==> config.mk <==
export PLATFORM = ihp-sg13g2
export DESIGN_NAME = hilo_unit
export DESIGN_NICKNAME = d
export VERILOG_FILES = /design/src/rtl/hilo_unit_pkg.sv /design/src/rtl/hilo_unit.sv
export SDC_FILE = /design/constraint.sdc
export NUM_CORES = 1
export LEC_CHECK = 0
export ABC_AREA = 0
export BUFFER_PORTS_ARGS = -buffer_cell sg13g2_buf_2
export CAP_MARGIN = 20
export CORE_MARGIN = 17
export CORE_UTILIZATION = 45
export DETAILED_ROUTE_END_ITERATION = 6
export PLACE_DENSITY = 0.7
export SYNTH_ARGS = -nofsm -noshare
export SYNTH_HDL_FRONTEND = slang
export SYNTH_SLANG_ARGS = --single-unit
==> constraint.sdc <==
create_clock -name clk -period 3.67 [get_ports clk]
set_clock_uncertainty 0.1 [all_clocks]
set_input_delay 0.734 -clock clk [delete_from_list [all_inputs] [get_ports clk]]
set_output_delay 0.734 -clock clk [all_outputs]
set_load 0.02 [all_outputs]
==> src/rtl/hilo_unit_pkg.sv <==
// rtl/hilo_unit_pkg.sv - shared constants and state encoding for the HI/LO unit
package hilo_unit_pkg;

    localparam int HILO_DATA_W   = 32;
    localparam int HILO_MAX_WAIT = 7;

    typedef enum logic [1:0] {
        ST_IDLE    = 2'b00,
        ST_PENDING = 2'b01,
        ST_DISCARD = 2'b10
    } hilo_state_e;

endpackage

==> src/rtl/hilo_unit.sv <==
// rtl/hilo_unit.sv - architectural HI/LO registers with multiply tracking, MT ordering and MF bypass
module hilo_unit
    import hilo_unit_pkg::*;
#(
    parameter int DATA_W   = HILO_DATA_W,
    parameter int MAX_WAIT = HILO_MAX_WAIT
) (
    input  logic                clk,
    input  logic                reset,
    input  logic                mul_start,
    input  logic                mul_complete,
    input  logic [2*DATA_W-1:0] mul_result,
    input  logic                mthi_en,
    input  logic                mtlo_en,
    input  logic [DATA_W-1:0]   wdata,
    input  logic                mf_req,
    input  logic                mf_sel,
    input  logic                flush,
    output logic [DATA_W-1:0]   rdata,
    output logic                stall,
    output logic [DATA_W-1:0]   hi,
    output logic [DATA_W-1:0]   lo,
    output logic                pending,
    output logic                err_timeout
);

    localparam int CNT_W = $clog2(MAX_WAIT + 1);
    localparam logic [CNT_W-1:0] WAIT_MAX = CNT_W'(MAX_WAIT);

    hilo_state_e       state_q;
    logic [DATA_W-1:0] hi_q;
    logic [DATA_W-1:0] lo_q;
    logic              hi_own_q;
    logic              lo_own_q;
    logic [CNT_W-1:0]  wait_cnt_q;
    logic              err_q;

    always_ff @(posedge clk or posedge reset) begin
        if (reset) begin
            state_q    <= ST_IDLE;
            hi_q       <= '0;
            lo_q       <= '0;
            hi_own_q   <= 1'b0;
            lo_own_q   <= 1'b0;
            wait_cnt_q <= '0;
            err_q      <= 1'b0;
        end else begin
            case (state_q)
                ST_IDLE: begin
                    if (mul_start) begin
                        state_q    <= ST_PENDING;
                        hi_own_q   <= 1'b1;
                        lo_own_q   <= 1'b1;
                        wait_cnt_q <= '0;
                    end
                end
                ST_PENDING: begin
                    if (mul_start) begin
                        err_q <= 1'b1;
                    end
                    if (wait_cnt_q == WAIT_MAX) begin
                        err_q <= 1'b1;
                    end
                    // A completion coinciding with flush is consumed but never committed.
                    if (mul_complete) begin
                        state_q <= ST_IDLE;
                        if (!flush && hi_own_q) begin
                            hi_q <= mul_result[2*DATA_W-1:DATA_W];
                        end
                        if (!flush && lo_own_q) begin
                            lo_q <= mul_result[DATA_W-1:0];
                        end
                    end else if (flush) begin
                        state_q <= ST_DISCARD;
                    end else if (wait_cnt_q != WAIT_MAX) begin
                        wait_cnt_q <= wait_cnt_q + 1'b1;
                    end
                    if (mthi_en) begin
                        hi_own_q <= 1'b0;
                    end
                    if (mtlo_en) begin
                        lo_own_q <= 1'b0;
                    end
                end
                ST_DISCARD: begin
                    if (mul_complete) begin
                        state_q <= ST_IDLE;
                    end
                end
                default: state_q <= ST_IDLE;
            endcase
            // Placed last so an MT write overrides a same-cycle product commit.
            if (mthi_en) begin
                hi_q <= wdata;
            end
            if (mtlo_en) begin
                lo_q <= wdata;
            end
        end
    end

    logic              sel_own;
    logic              sel_mt;
    logic [DATA_W-1:0] sel_reg;
    logic [DATA_W-1:0] sel_prod;

    always_comb begin
        sel_own  = mf_sel ? hi_own_q : lo_own_q;
        sel_mt   = mf_sel ? mthi_en : mtlo_en;
        sel_reg  = mf_sel ? hi_q : lo_q;
        sel_prod = mf_sel ? mul_result[2*DATA_W-1:DATA_W] : mul_result[DATA_W-1:0];
        rdata    = '0;
        stall    = 1'b0;
        if (!reset) begin
            if (sel_mt) begin
                rdata = wdata;
            end else if (state_q == ST_PENDING && sel_own && mul_complete) begin
                rdata = sel_prod;
            end else begin
                rdata = sel_reg;
            end
            if (mf_req && !flush) begin
                stall = (state_q == ST_DISCARD) ||
                        (state_q == ST_PENDING && sel_own && !mul_complete);
            end
        end
    end

    assign hi          = hi_q;
    assign lo          = lo_q;
    assign pending     = (state_q != ST_IDLE);
    assign err_timeout = err_q;

endmodule

==> metrics.md, run 1 <==
| Metric | Value |
|---|---|
| Pre-CTS WS | between 0.7 and 0.8 ns |
| Maximum clock rate | 339.3 MHz |
| Pin count of the biggest net entering global routing | 17 |
| Row count | 38 |
| Clk pwr share | 0.330 |
| Worst EP required | approximately 2.8 ns |
| CP top delay family | buffers and inverters |
| Fill count | roughly 1200 |
| P_int | approximately 2.1 mW |
| Antenna Cells | 0 |
| Seq pwr share | 0.447 |
| CTS tree | done |
| CP max FO | 8 |
| Tap Cells | 0 |
| Die X | approximately 180 um |
| Worst R2R Path Depth | 5 |
| Register area | approximately 0.0035 sq mm |
| Max-slew violations | 0 |
| TritonCTS Buffers | 17 |
| Clk Latency, worst-skew pair | roughly 0.29 ns |
| RR Endpoint | hi[18] |
| Critical Path Sink | rdata[24] |
| Hold_buf cts | 0 |
| WHS Path Cells | 1 |
| Metal3 WL post-DR | around 12 mm |
| Sequential share of the synthesized area | 0.3520 |
| P_sw | 708.0 uW |
| Post-DR vias/cell | 6.302 |
| Final worst slack | around 0.72 ns |
| Post-route DRC | 0 |
| Total track usage | 0.1086 |
| 1st-pass router iterations | 4 |
| Gate count of the mapped netlist | 668 |
| Number of global-route vias before repair | between 5000 and 6000 |
| Core area | 0.02137 sq mm |
| Die area | around 0.034 sq mm |
| Library cells used by synthesis | 26 |
| Combinational share of power | 0.223 |
| Final setup violation count | 0 |
| Antenna Violating Nets Remaining | 0 |
| Status | complete, but fails checks |
| DR iter-0 viols | 536 |
| Startpoint types | input port |
| CP most frequent cell | buf_2 |
| Worst-margin pin slew | 0.4720 ns |
| Total power | roughly 2.8 mW |
| CP Cell Sequence | buf_2, nand3b_1, buf_2, buf_1, nor3_1, nor4_1, o21ai_1, buf_2 |
| Metal4 routed WL | about 1.3 mm |
| Power Density | around 230 mW/mm^2 |
| Failing checks | max-fanout violations |
| Fin cells | between 900 and 1000 |
| MaxCap Viol Count | 0 |
| Worst setup EP type | output port |
| Final #Nets | about 1000 |
| Slew HR | 0.8117 |
| Reg-to-reg critical path startpoint | state_q[0] |
| Final min period | between 2 and 3 ns |
| Placed insts | about 900 |
| Max-fanout violation count | 1 |
| Setup Fix Bufs, Post-CTS | 0 |
| H-tree levels | 4 |
| Mapped cell area | 0.01002 sq mm |
| # resized after CTS | 0 |
| Gpl congestion | ~0.56 |
| Ys Warns | 1 |
| Final period util | 0.8032 |
| Global-route wire length before repair | about 42 mm |
| Clk slew on worst S/H paths | approximately 0.030 ns |
| Commonest non-fill, non-tap cell in the layout | buf_2 |
| I/O pin count | roughly 200 |
| Root buf cell | buf_8 |
| Syn avg cell area | ~15 sq um |
| Initial Util | 0.4688 |
| #FFs+latches synth | around 70 |
| Clock sink count | 72 |
| Worst-case vdd ir drop | 0.002373 V |
| CTS max path bufs | 2 |
| WL/cell | approximately 30 um |
| Post-synth top area share | 0.3520 |
| Ys flop type | dfrbpq_1 |
| Area grow syn2layout | 25.08% |
| Worst setup path start | mf_sel |
| Number of cells on the critical path | 8 |
| Final wirelength | between 20 and 30 mm |
| Critical path arrival | about 2.1 ns |
| Most frequent cells in the layout | buf_2 (207), nand2_1 (99), mux2_1 (99), buf_1 (99), dfrbpq_1 (72) |
| Syn_nets | about 770 |
| Total number of vias | a little under 6000 |
| Worst reg2reg setup slack | between 2 and 2.5 ns |
| Antenna violations before repair | 0 |
| IO buf count | a little over 200 |
| Switch share | 0.2496 |
| Die Y | between 150 and 200 um |
| CP max-delay cell | nand3b_1 |
| RSZ-0062 raised after global routing | false |
| Leak | approximately 640 nW |
| Fin. Hold Viols | 0 |
| Yosys top cell by area | dfrbpq_1 |
| Critical path buffer and inverter count | 4 |
| Top post-synthesis cells by area | dfrbpq_1 (35%), mux2_1 (18%), nand2_1 (7.2%) |
| WS Path Type | input port to output port |
| Grt total ovfl | 0 |
| Layout cell share with drive strength beyond 1 | 0.2443 |
| Worst path max stage delay | approximately 0.43 ns |
| TNS Setup | 0 ns |
| Worst hold path type | flip-flop to flip-flop |
| Multi-input logic area | between 0.005 and 0.006 sq mm |
| Detailed Place HPWL | around 22 mm |
| WL Metal2 | between 10 and 15 mm |
cells by family (layout without fill, tap and decap cells):
group	count (synthesis)	after routing	synth area share
AND/OR/NAND/NOR	249	249	0.2311
buffers and inverters	108	369	0.1081
multiplexers	99	99	0.1793
flip-flops	72	72	0.3520
AO/OA/AOI/OAI	140	140	0.1295
state kept, by name (all words and copies together), names as in the netlist:
signal,flops
err_timeout,1
hi,32
hi_own_q,1
lo,32
lo_own_q,1
state_q,2
wait_cnt_q,3
routing by layer:
| metal | global-route usage | share of wire |
|---|---|---|
| Metal5 | 0 | 0.00073 |
| Metal4 | 0.002132 | 0.046 |
| Metal3 | 0.1707 | 0.45 |
| Metal2 | 0.2732 | 0.51 |
Yosys cell counts, types with 20 or more instances:
cell type / number
a21oi_1: 69
and4_1: 32
buf_1: 20
buf_2: 28
dfrbpq_1: 72
inv_1: 38
mux2_1: 99
nand2_1: 99
nand2b_1: 34
nor3_1: 32
nor4_1: 33
o21ai_1: 65
power groups by stage:
stage                     clock network, mW  registers (mW)  logic (mW)
after global routing                  0.983            1.28       0.686
after CTS                             0.948            1.27       0.633
final                                 0.935            1.27       0.633
after global placement                    0            1.27       0.619
after floorplan                           0            1.31       0.381
after detailed placement                  0            1.28       0.631
through the flow:
step	hold WS, ns	util	instance area [sq um]
2_1_floorplan	0.1925	-	10020
3_3_place_gp	0.1796	0.5492	11740
3_5_place_dp	0.1779	0.5492	11740
4_1_cts	0.1911	0.5863	12530
5_1_grt	0.1983	0.5863	12530
6_report	0.1852	0.5863	12530
how the worst min path moves through the flow:
stage / slack [ns] / startpoint / end
after global placement: 0.18 / err_timeout / err_timeout
after CTS: 0.19 / err_timeout / err_timeout
after floorplan: 0.19 / wait_cnt_q[0] / wait_cnt_q[0]
final: 0.19 / err_timeout / err_timeout
after detailed placement: 0.18 / err_timeout / err_timeout
after global routing: 0.20 / err_timeout / err_timeout
final cells by class:
cell class	instances	share of cell area
Clock buffer	17	0.05979
Multi-Input combinational cell	488	0.4316
Timing Repair Buffer	306	0.2072
Inverter	38	0.01650
Sequential cell	72	0.2815
Clock inverter	8	0.003475
(Power assumes the default switching activity.)
==> run 2, diff against run 1 <==
ABC_AREA = 1   (was 0)
PLACE_DENSITY = 0.72   (was 0.7)
clock period = 2.7 ns   (was 3.67 ns; I/O delays follow)
==> metrics.md, run 2 <==
| Metric | Value |
|---|---|
| CTS max path bufs | 2 (unchanged) |
| Commonest non-fill, non-tap cell in the layout | buf_2 (unchanged) |
| Status | complete, but fails checks (unchanged) |
| WL/cell | 25.31 um (was 29.55 um) |
| RSZ-0062 raised after global routing | false (unchanged) |
| Die area | 0.03640 sq mm (was 0.03357 sq mm) |
| Worst setup EP type | output port (unchanged) |
| CTS tree | done (unchanged) |
| Detailed Place HPWL | 25.75 mm (was 22.31 mm) |
| Fin. Hold Viols | 0 (unchanged) |
| Max-fanout violation count | 1 (unchanged) |
| Total power | 3.944 mW (was 2.836 mW) |
| Leak | 705.9 nW (was 636.3 nW) |
| Worst EP required | 2.06 ns (was 2.84 ns) |
| Sequential share of the synthesized area | 0.3189 (was 0.3520) |
| Worst-case vdd ir drop | 0.007254 V (was 0.002373 V) |
| Pin count of the biggest net entering global routing | 17 (unchanged) |
| Fin area | 0.01360 sq mm (was 0.01253 sq mm) |
| Worst reg2reg setup slack | 1.02 ns (was 2.18 ns) |
| CP max-delay cell | buf_1 (was nand3b_1) |
| Most frequent cells in the layout | buf_2 (208), nand2_1 (185), inv_1 (175), o21ai_1 (134), buf_1 (113) (was buf_2 (207), nand2_1 (99), mux2_1 (99), buf_1 (99), dfrbpq_1 (72)) |
| MaxCap Viol Count | 0 (unchanged) |
| RR Endpoint | lo[28] (was hi[18]) |
| Post-synthesis compound-gate area fraction | 0.1407 (was 0.1295) |
| Row count | 40 (was 38) |
| Reg-to-reg critical path startpoint | state_q[0] (unchanged) |
| Total track usage | 0.1091 (was 0.1086) |
| # resized after CTS | 0 (unchanged) |
| CP top delay family | buffers and inverters (unchanged) |
| Antenna violations before repair | 0 (unchanged) |
| Number of cells on the critical path | 14 (was 8) |
| Clk Latency, worst-skew pair | 0.29 ns (about the same) |
| Cell with the most instances after synthesis | nand2_1 |
| Die Y | 190.8 um (was 183.2 um) |
| TritonCTS Buffers | 17 (unchanged) |
| Post-DR vias/cell | 5.684 (was 6.302) |
| Xor/xnor share of the synthesized area | 0 (unchanged) |
| Fin util | 0.5748 (was 0.5863) |
| Syn_nets | 1040 (was 773) |
| IO buf count | 203 (unchanged) |
| Hold_buf cts | 0 (unchanged) |
| CP max FO | 8 (unchanged) |
| Library cells used by synthesis | 22 (was 26) |
| H-tree levels | 4 (unchanged) |
| Die X | 190.8 um (was 183.2 um) |
| Setup Fix Bufs, Post-CTS | 0 (unchanged) |
| Antenna Cells | 0 (unchanged) |
| Root buf cell | buf_8 (unchanged) |
| Final wirelength | 30.53 mm (was 27.46 mm) |
| Ys Warns | 1 (unchanged) |
| Final period util | 0.9368 |
| Worst R2R Path Depth | 10 (was 5) |
| Final min period | roughly 2.5 ns |
| Max-slew violations | 0 (unchanged) |
| #FFs+latches synth | 72 (unchanged) |
| Ys flop type | dfrbpq_1 (unchanged) |
| Total number of vias | 6855 (was 5855) |
| WS Path Type | input port to output port (unchanged) |
| Layout cell share with drive strength beyond 1 | 0.2637 (was 0.2443) |
| Top post-synthesis cells by area | dfrbpq_1 (32%), nand2_1 (12%), o21ai_1 (11%) (was dfrbpq_1 (35%), mux2_1 (18%), nand2_1 (7.2%)) |
| Global-route wire length before repair | 44.97 mm (was 41.81 mm) |
| Main combinational cell family by area after synthesis | simple AND/OR/NAND/NOR gates (unchanged) |
| Grt total ovfl | 0 (unchanged) |
| I/O pin count | 204 (unchanged) |
| Fraction of the mapped netlist area in simple logic gates | 0.3637 (was 0.2311) |
| Final #Nets | 1305 (was 1028) |
| 1st-pass router iterations | 7 (was 4) |
| Slew HR | 0.9041 (was 0.8117) |
| Final setup violation count | 0 (unchanged) |
| Worst hold path type | flip-flop to flip-flop (unchanged) |
| Area grow syn2layout | 22.97% (was 25.08%) |
| Worst setup path start | mf_sel (unchanged) |
| WHS Path Cells | 1 (unchanged) |
| WL Metal2 | 14.92 mm (was 13.88 mm) |
| Power Density | 290.0 mW/mm^2 (was 226.3 mW/mm^2) |
| Critical path arrival | 1.89 ns (was 2.11 ns) |
| Clock sink count | 72 (unchanged) |
| Startpoint types | input port (unchanged) |
| Maximum clock rate | around 400 MHz |
| Clk slew on worst S/H paths | 0.03 ns (about the same) |
| DR iter-0 viols | 352 (was 536) |
| Post-synth top area share | 0.3189 (was 0.3520) |
| Mapped cell area | 0.01106 sq mm (was 0.01002 sq mm) |
| Yosys top cell by area | dfrbpq_1 (unchanged) |
| Most frequent cells after synthesis | nand2_1 (185), inv_1 (168), o21ai_1 (134) (was mux2_1 (99), nand2_1 (99), dfrbpq_1 (72)) |
| Area after DPL | 0.01281 sq mm (was 0.01174 sq mm) |
| Syn avg cell area | 11.83 sq um (was 15.00 sq um) |
| Tap Cells | 0 (unchanged) |
| Worst-margin pin slew | 0.2403 ns (was 0.4720 ns) |
| Gate count of the mapped netlist | 935 (was 668) |
| Core area | 0.02366 sq mm (was 0.02137 sq mm) |
| Initial Util | 0.4675 (was 0.4688) |
| Number of global-route vias before repair | 6887 (was 5965) |
| Post-route DRC | 0 (unchanged) |
| Gpl congestion | 0.5321 (was 0.5560) |
| Critical Path Sink | rdata[21] (was rdata[24]) |
| Worst path max stage delay | 0.21 ns (was 0.43 ns) |
| TNS Setup | 0 ns (unchanged) |
| CP Cell Sequence | buf_2, inv_16, nand2_2, nand2_2, nand3_1, buf_4, buf_1, buf_2, nand2_2, nand3_1, nand2_1, nor2b_1, nor2b_2, buf_2 (was buf_2, nand3b_1, buf_2, buf_1, nor3_1, nor4_1, o21ai_1, buf_2) |
| Metal4 routed WL | 1.289 mm (was 1.269 mm) |
| Metal3 WL post-DR | 14.28 mm (was 12.28 mm) |
| Failing checks | max-fanout violations (unchanged) |
| Mux contribution to synthesized area | 0 (was 0.1793) |
| Critical path buffer and inverter count | 6 (was 4) |
| Antenna Violating Nets Remaining | 0 (unchanged) |
[run 2: changes by cell type after synthesis, moves of 32 or more]
cell | previous run | this run
a21oi_1 | 69 | 36
and4_1 | 32 | 0
inv_1 | 38 | 168
mux2_1 | 99 | 0
nand2_1 | 99 | 185
nand2_2 | 0 | 53
nand2b_1 | 34 | 1
nand3_1 | 2 | 68
nand4_1 | 2 | 67
nor2b_2 | 0 | 32
nor3_1 | 32 | 0
nor4_1 | 33 | 0
o21ai_1 | 65 | 134
[run 2: logic make-up (layout without fill, tap and decap cells)]
logic type / count (synthesis) / count (layout)
buffers and inverters: 248 / 519
AOI/OAI and AO/OA: 171 / 171
and+or+nand+nor: 444 / 444
DFF: 72 / 72
[run 2: stage by stage]
step,setup WS [ns],hold WS [ns],instances
global route,0.07261,0.2016,1206
global placement,0.2512,0.1698,1181
finish,0.1706,0.1793,1206
detailed placement,0.1953,0.1762,1181
CTS,0.1941,0.1843,1206
floorplan,0.4942,0.1595,935
[run 2: layout make-up]
class	instances	area (sq um)
Clock buffer	17	749.3
Clock inverter	8	43.55
Fill cell	1403	10060
Inverter	172	979.8
Multi-Input combinational cell	615	5579
Sequential cell	72	3527
Timing Repair Buffer	322	2722
[run 2: worst min path at each step]
stage,end,startpoint
floorplan,wait_cnt_q[2],wait_cnt_q[2]
global placement,wait_cnt_q[2],wait_cnt_q[2]
detailed placement,err_timeout,err_timeout
CTS,err_timeout,err_timeout
global route,err_timeout,err_timeout
finish,err_timeout,err_timeout
[run 2: report_power, final]
part | internal (mW) | switching (mW) | total [mW]
clock | 0.894 | 0.389 | 1.28
sequential | 1.62 | 0.0526 | 1.67
combinational | 0.371 | 0.621 | 0.992
total | 2.88 | 1.06 | 3.94
[run 2: routing by layer]
metal | GRT usage | part of all wire | up-vias
Metal5 | 0 | 0.0012 | -
Metal4 | 0.003657 | 0.042 | 6
Metal1 | - | - | 3561
Metal2 | 0.2532 | 0.49 | 3102
Metal3 | 0.1866 | 0.47 | 186
==> run 3, diff against run 2 <==
RECOVER_POWER = 25   (was default)
clock period = 2.03 ns   (was 2.7 ns; I/O delays follow)
==> metrics.md, run 3 (same netlist as run 2, synthesis figures left out) <==
| Metric | Value |
|---|---|
| Pin count of the biggest net entering global routing | 17 (unchanged) |
| Root buf cell | buf_8 (unchanged) |
| IO buf count | 203 (unchanged) |
| Die Y | 190.8 um (unchanged) |
| Power Density | 380.4 mW/mm^2 (was 290.0 mW/mm^2) |
| RSZ-0062 raised after global routing | true (was false) |
| Startpoint types | flip-flop (was input port) |
| Hold_buf cts | 0 (unchanged) |
| Row count | 40 (unchanged) |
| Total track usage | 0.1095 (was 0.1091) |
| Fin. Hold Viols | 0 (unchanged) |
| Switch share | 0.2654 (was 0.2695) |
| Fill count | 1406 (was 1403) |
| Die area | 0.03640 sq mm (unchanged) |
| Detailed Place HPWL | 25.61 mm (was 25.75 mm) |
| Worst hold path type | flip-flop to flip-flop (unchanged) |
| Layout cell share with drive strength beyond 1 | 0.2918 (was 0.2637) |
| MaxCap Viol Count | 0 (unchanged) |
| Tap Cells | 0 (unchanged) |
| 1st-pass router iterations | 5 (was 7) |
| Clk slew on worst S/H paths | 0.03 ns (about the same) |
| Final period util | 0.9779 |
| Number of global-route vias before repair | 6960 (was 6887) |
| Slew HR | 0.8965 (was 0.9041) |
| CP max FO | 8 (unchanged) |
| Worst EP required | 1.52 ns (was 2.06 ns) |
| H-tree levels | 4 (unchanged) |
| Total power | 5.336 mW (was 3.944 mW) |
| Worst setup EP type | output port (unchanged) |
| Core area | 0.02366 sq mm (unchanged) |
| Post-DR vias/cell | 5.651 (was 5.684) |
| Most frequent cells in the layout | buf_2 (220), nand2_1 (185), inv_1 (176), o21ai_1 (134), buf_1 (92) (was buf_2 (208), nand2_1 (185), inv_1 (175), o21ai_1 (134), buf_1 (113)) |
| Leak | 680.7 nW (was 705.9 nW) |
| Antenna Violating Nets Remaining | 0 (unchanged) |
| Critical path arrival | 1.48 ns (was 1.89 ns) |
| TritonCTS Buffers | 17 (unchanged) |
| Die X | 190.8 um (unchanged) |
| DR iter-0 viols | 514 (was 352) |
| Initial Util | 0.4675 (unchanged) |
| Worst-margin pin slew | 0.2596 ns (was 0.2403 ns) |
| Seq pwr share | 0.416 (was 0.423) |
| Combinational share of power | 0.266 (was 0.251) |
| Final setup violation count | 0 (unchanged) |
| CTS max path bufs | 2 (unchanged) |
| Gpl congestion | 0.5506 (was 0.5321) |
| Multi-input logic area | 0.005587 sq mm (was 0.005579 sq mm) |
| P_sw | 1.416 mW (was 1.063 mW) |
| P_int | 3.919 mW (was 2.880 mW) |
| WS Path Type | flip-flop to output port (was input port to output port) |
| Maximum clock rate | slightly above 500 MHz |
| Final min period | approximately 2 ns |
| Register area | 0.003531 sq mm (was 0.003527 sq mm) |
| Hold slack | 0.1798 ns (was 0.1793 ns) |
| Final #Nets | 1319 (was 1305) |
| Antenna Cells | 0 (unchanged) |
| WL/cell | 24.97 um (was 25.31 um) |
| Status | complete, but fails checks (unchanged) |
| Antenna violations before repair | 0 (unchanged) |
| Grt total ovfl | 0 (unchanged) |
| Area grow syn2layout | 26.82% (was 22.97%) |
| Final wirelength | 30.47 mm (was 30.53 mm) |
| Clock sink count | 72 (unchanged) |
| Global-route wire length before repair | 44.99 mm (was 44.97 mm) |
| Failing checks | max-fanout violations (unchanged) |
| Max-slew violations | 0 (unchanged) |
| Clk Latency, worst-skew pair | 0.29 ns (about the same) |
| Commonest non-fill, non-tap cell in the layout | buf_2 (unchanged) |
| Total number of vias | 6894 (was 6855) |
| Max-fanout violation count | 1 (unchanged) |
| Worst-case vdd ir drop | 0.02071 V (was 0.007254 V) |
| CTS tree | done (unchanged) |
| Post-route DRC | 0 (unchanged) |
| Clk pwr share | 0.318 (was 0.325) |
| I/O pin count | 204 (unchanged) |
==> run 3: repair_timing <==
action / 4_1_cts / 5_1_grt
setup buffers: 0 / 2
gates cloned: 0 / 0
endpoints found under the setup margin: 13 / 32
pin swaps: 0 / 3
resized for setup: 7 / 25
==> run 3: area by class of cell <==
class | instances | area share
clock inverter | 8 | 0.003104
sequential | 72 | 0.2517
inverter | 172 | 0.06972
timing repair buffer | 336 | 0.2238
multi-input combinational | 615 | 0.3983
clock buffer | 17 | 0.05342
==> run 3: path summary, 6_finish.rpt <==
| path | start | end | slack, ns | cells after the start |
|---|---|---|---|---|
| min reg2reg | err_timeout | err_timeout | 0.18 | 1 |
| max reg2reg | state_q[0] | hi[4] | 0.44 | 10 |
| max in group asynchronous | reset | hi[16] | 0.62 | 5 |
| min in group asynchronous | reset | hi[0] | 0.48 | 2 |
| max | state_q[0] | rdata[26] | 0.04 | 11 |
| min | err_timeout | err_timeout | 0.18 | 1 |
==> run 3: stage by stage <==
step                worst slack [ns]  instances    util  TNS [ns]  instance area, sq um
floorplan                    0.09224        935       -         0                 11060
global placement            -0.07721       1193  0.5520   -0.2869                 13060
detailed placement          -0.07577       1193  0.5520   -0.3741                 13060
CTS                        0.0006545       1218  0.5867         0                 13880
global route                -0.05891       1220  0.5929   -0.6796                 14030
finish                       0.04482       1220  0.5929         0                 14030
==> run 3: worst max-delay path: stages (launching register included) <==
cell	delay, ns
dfrbpq_2	0.20
inv_4	0.03
nor2_2	0.13
nand3_1	0.10
buf_4	0.13
buf_8	0.10
buf_8	0.09
nand2_2	0.03
nand3_1	0.12
nor2b_2	0.12
nor2b_2	0.06
buf_8	0.09
==> run 3: per-layer routing <==
metal	part of all wire	up-vias	wire [um]	GRT usage
Metal1	-	3592	-	-
Metal2	0.47	3090	14300	0.2464
Metal4	0.052	0	1573	0.005486
Metal3	0.48	212	14590	0.1918
Metal5	0	-	0	0
==> run 3: power groups by stage <==
| stage | Clock (mW) | Sequential [mW] | Combinational [mW] |
|---|---|---|---|
| CTS | 1.71 | 2.22 | 1.38 |
| global placement | 0 | 2.23 | 1.36 |
| global route | 1.77 | 2.24 | 1.55 |
| detailed placement | 0 | 2.23 | 1.36 |
| floorplan | 0 | 2.31 | 0.821 |
| finish | 1.70 | 2.22 | 1.42 |
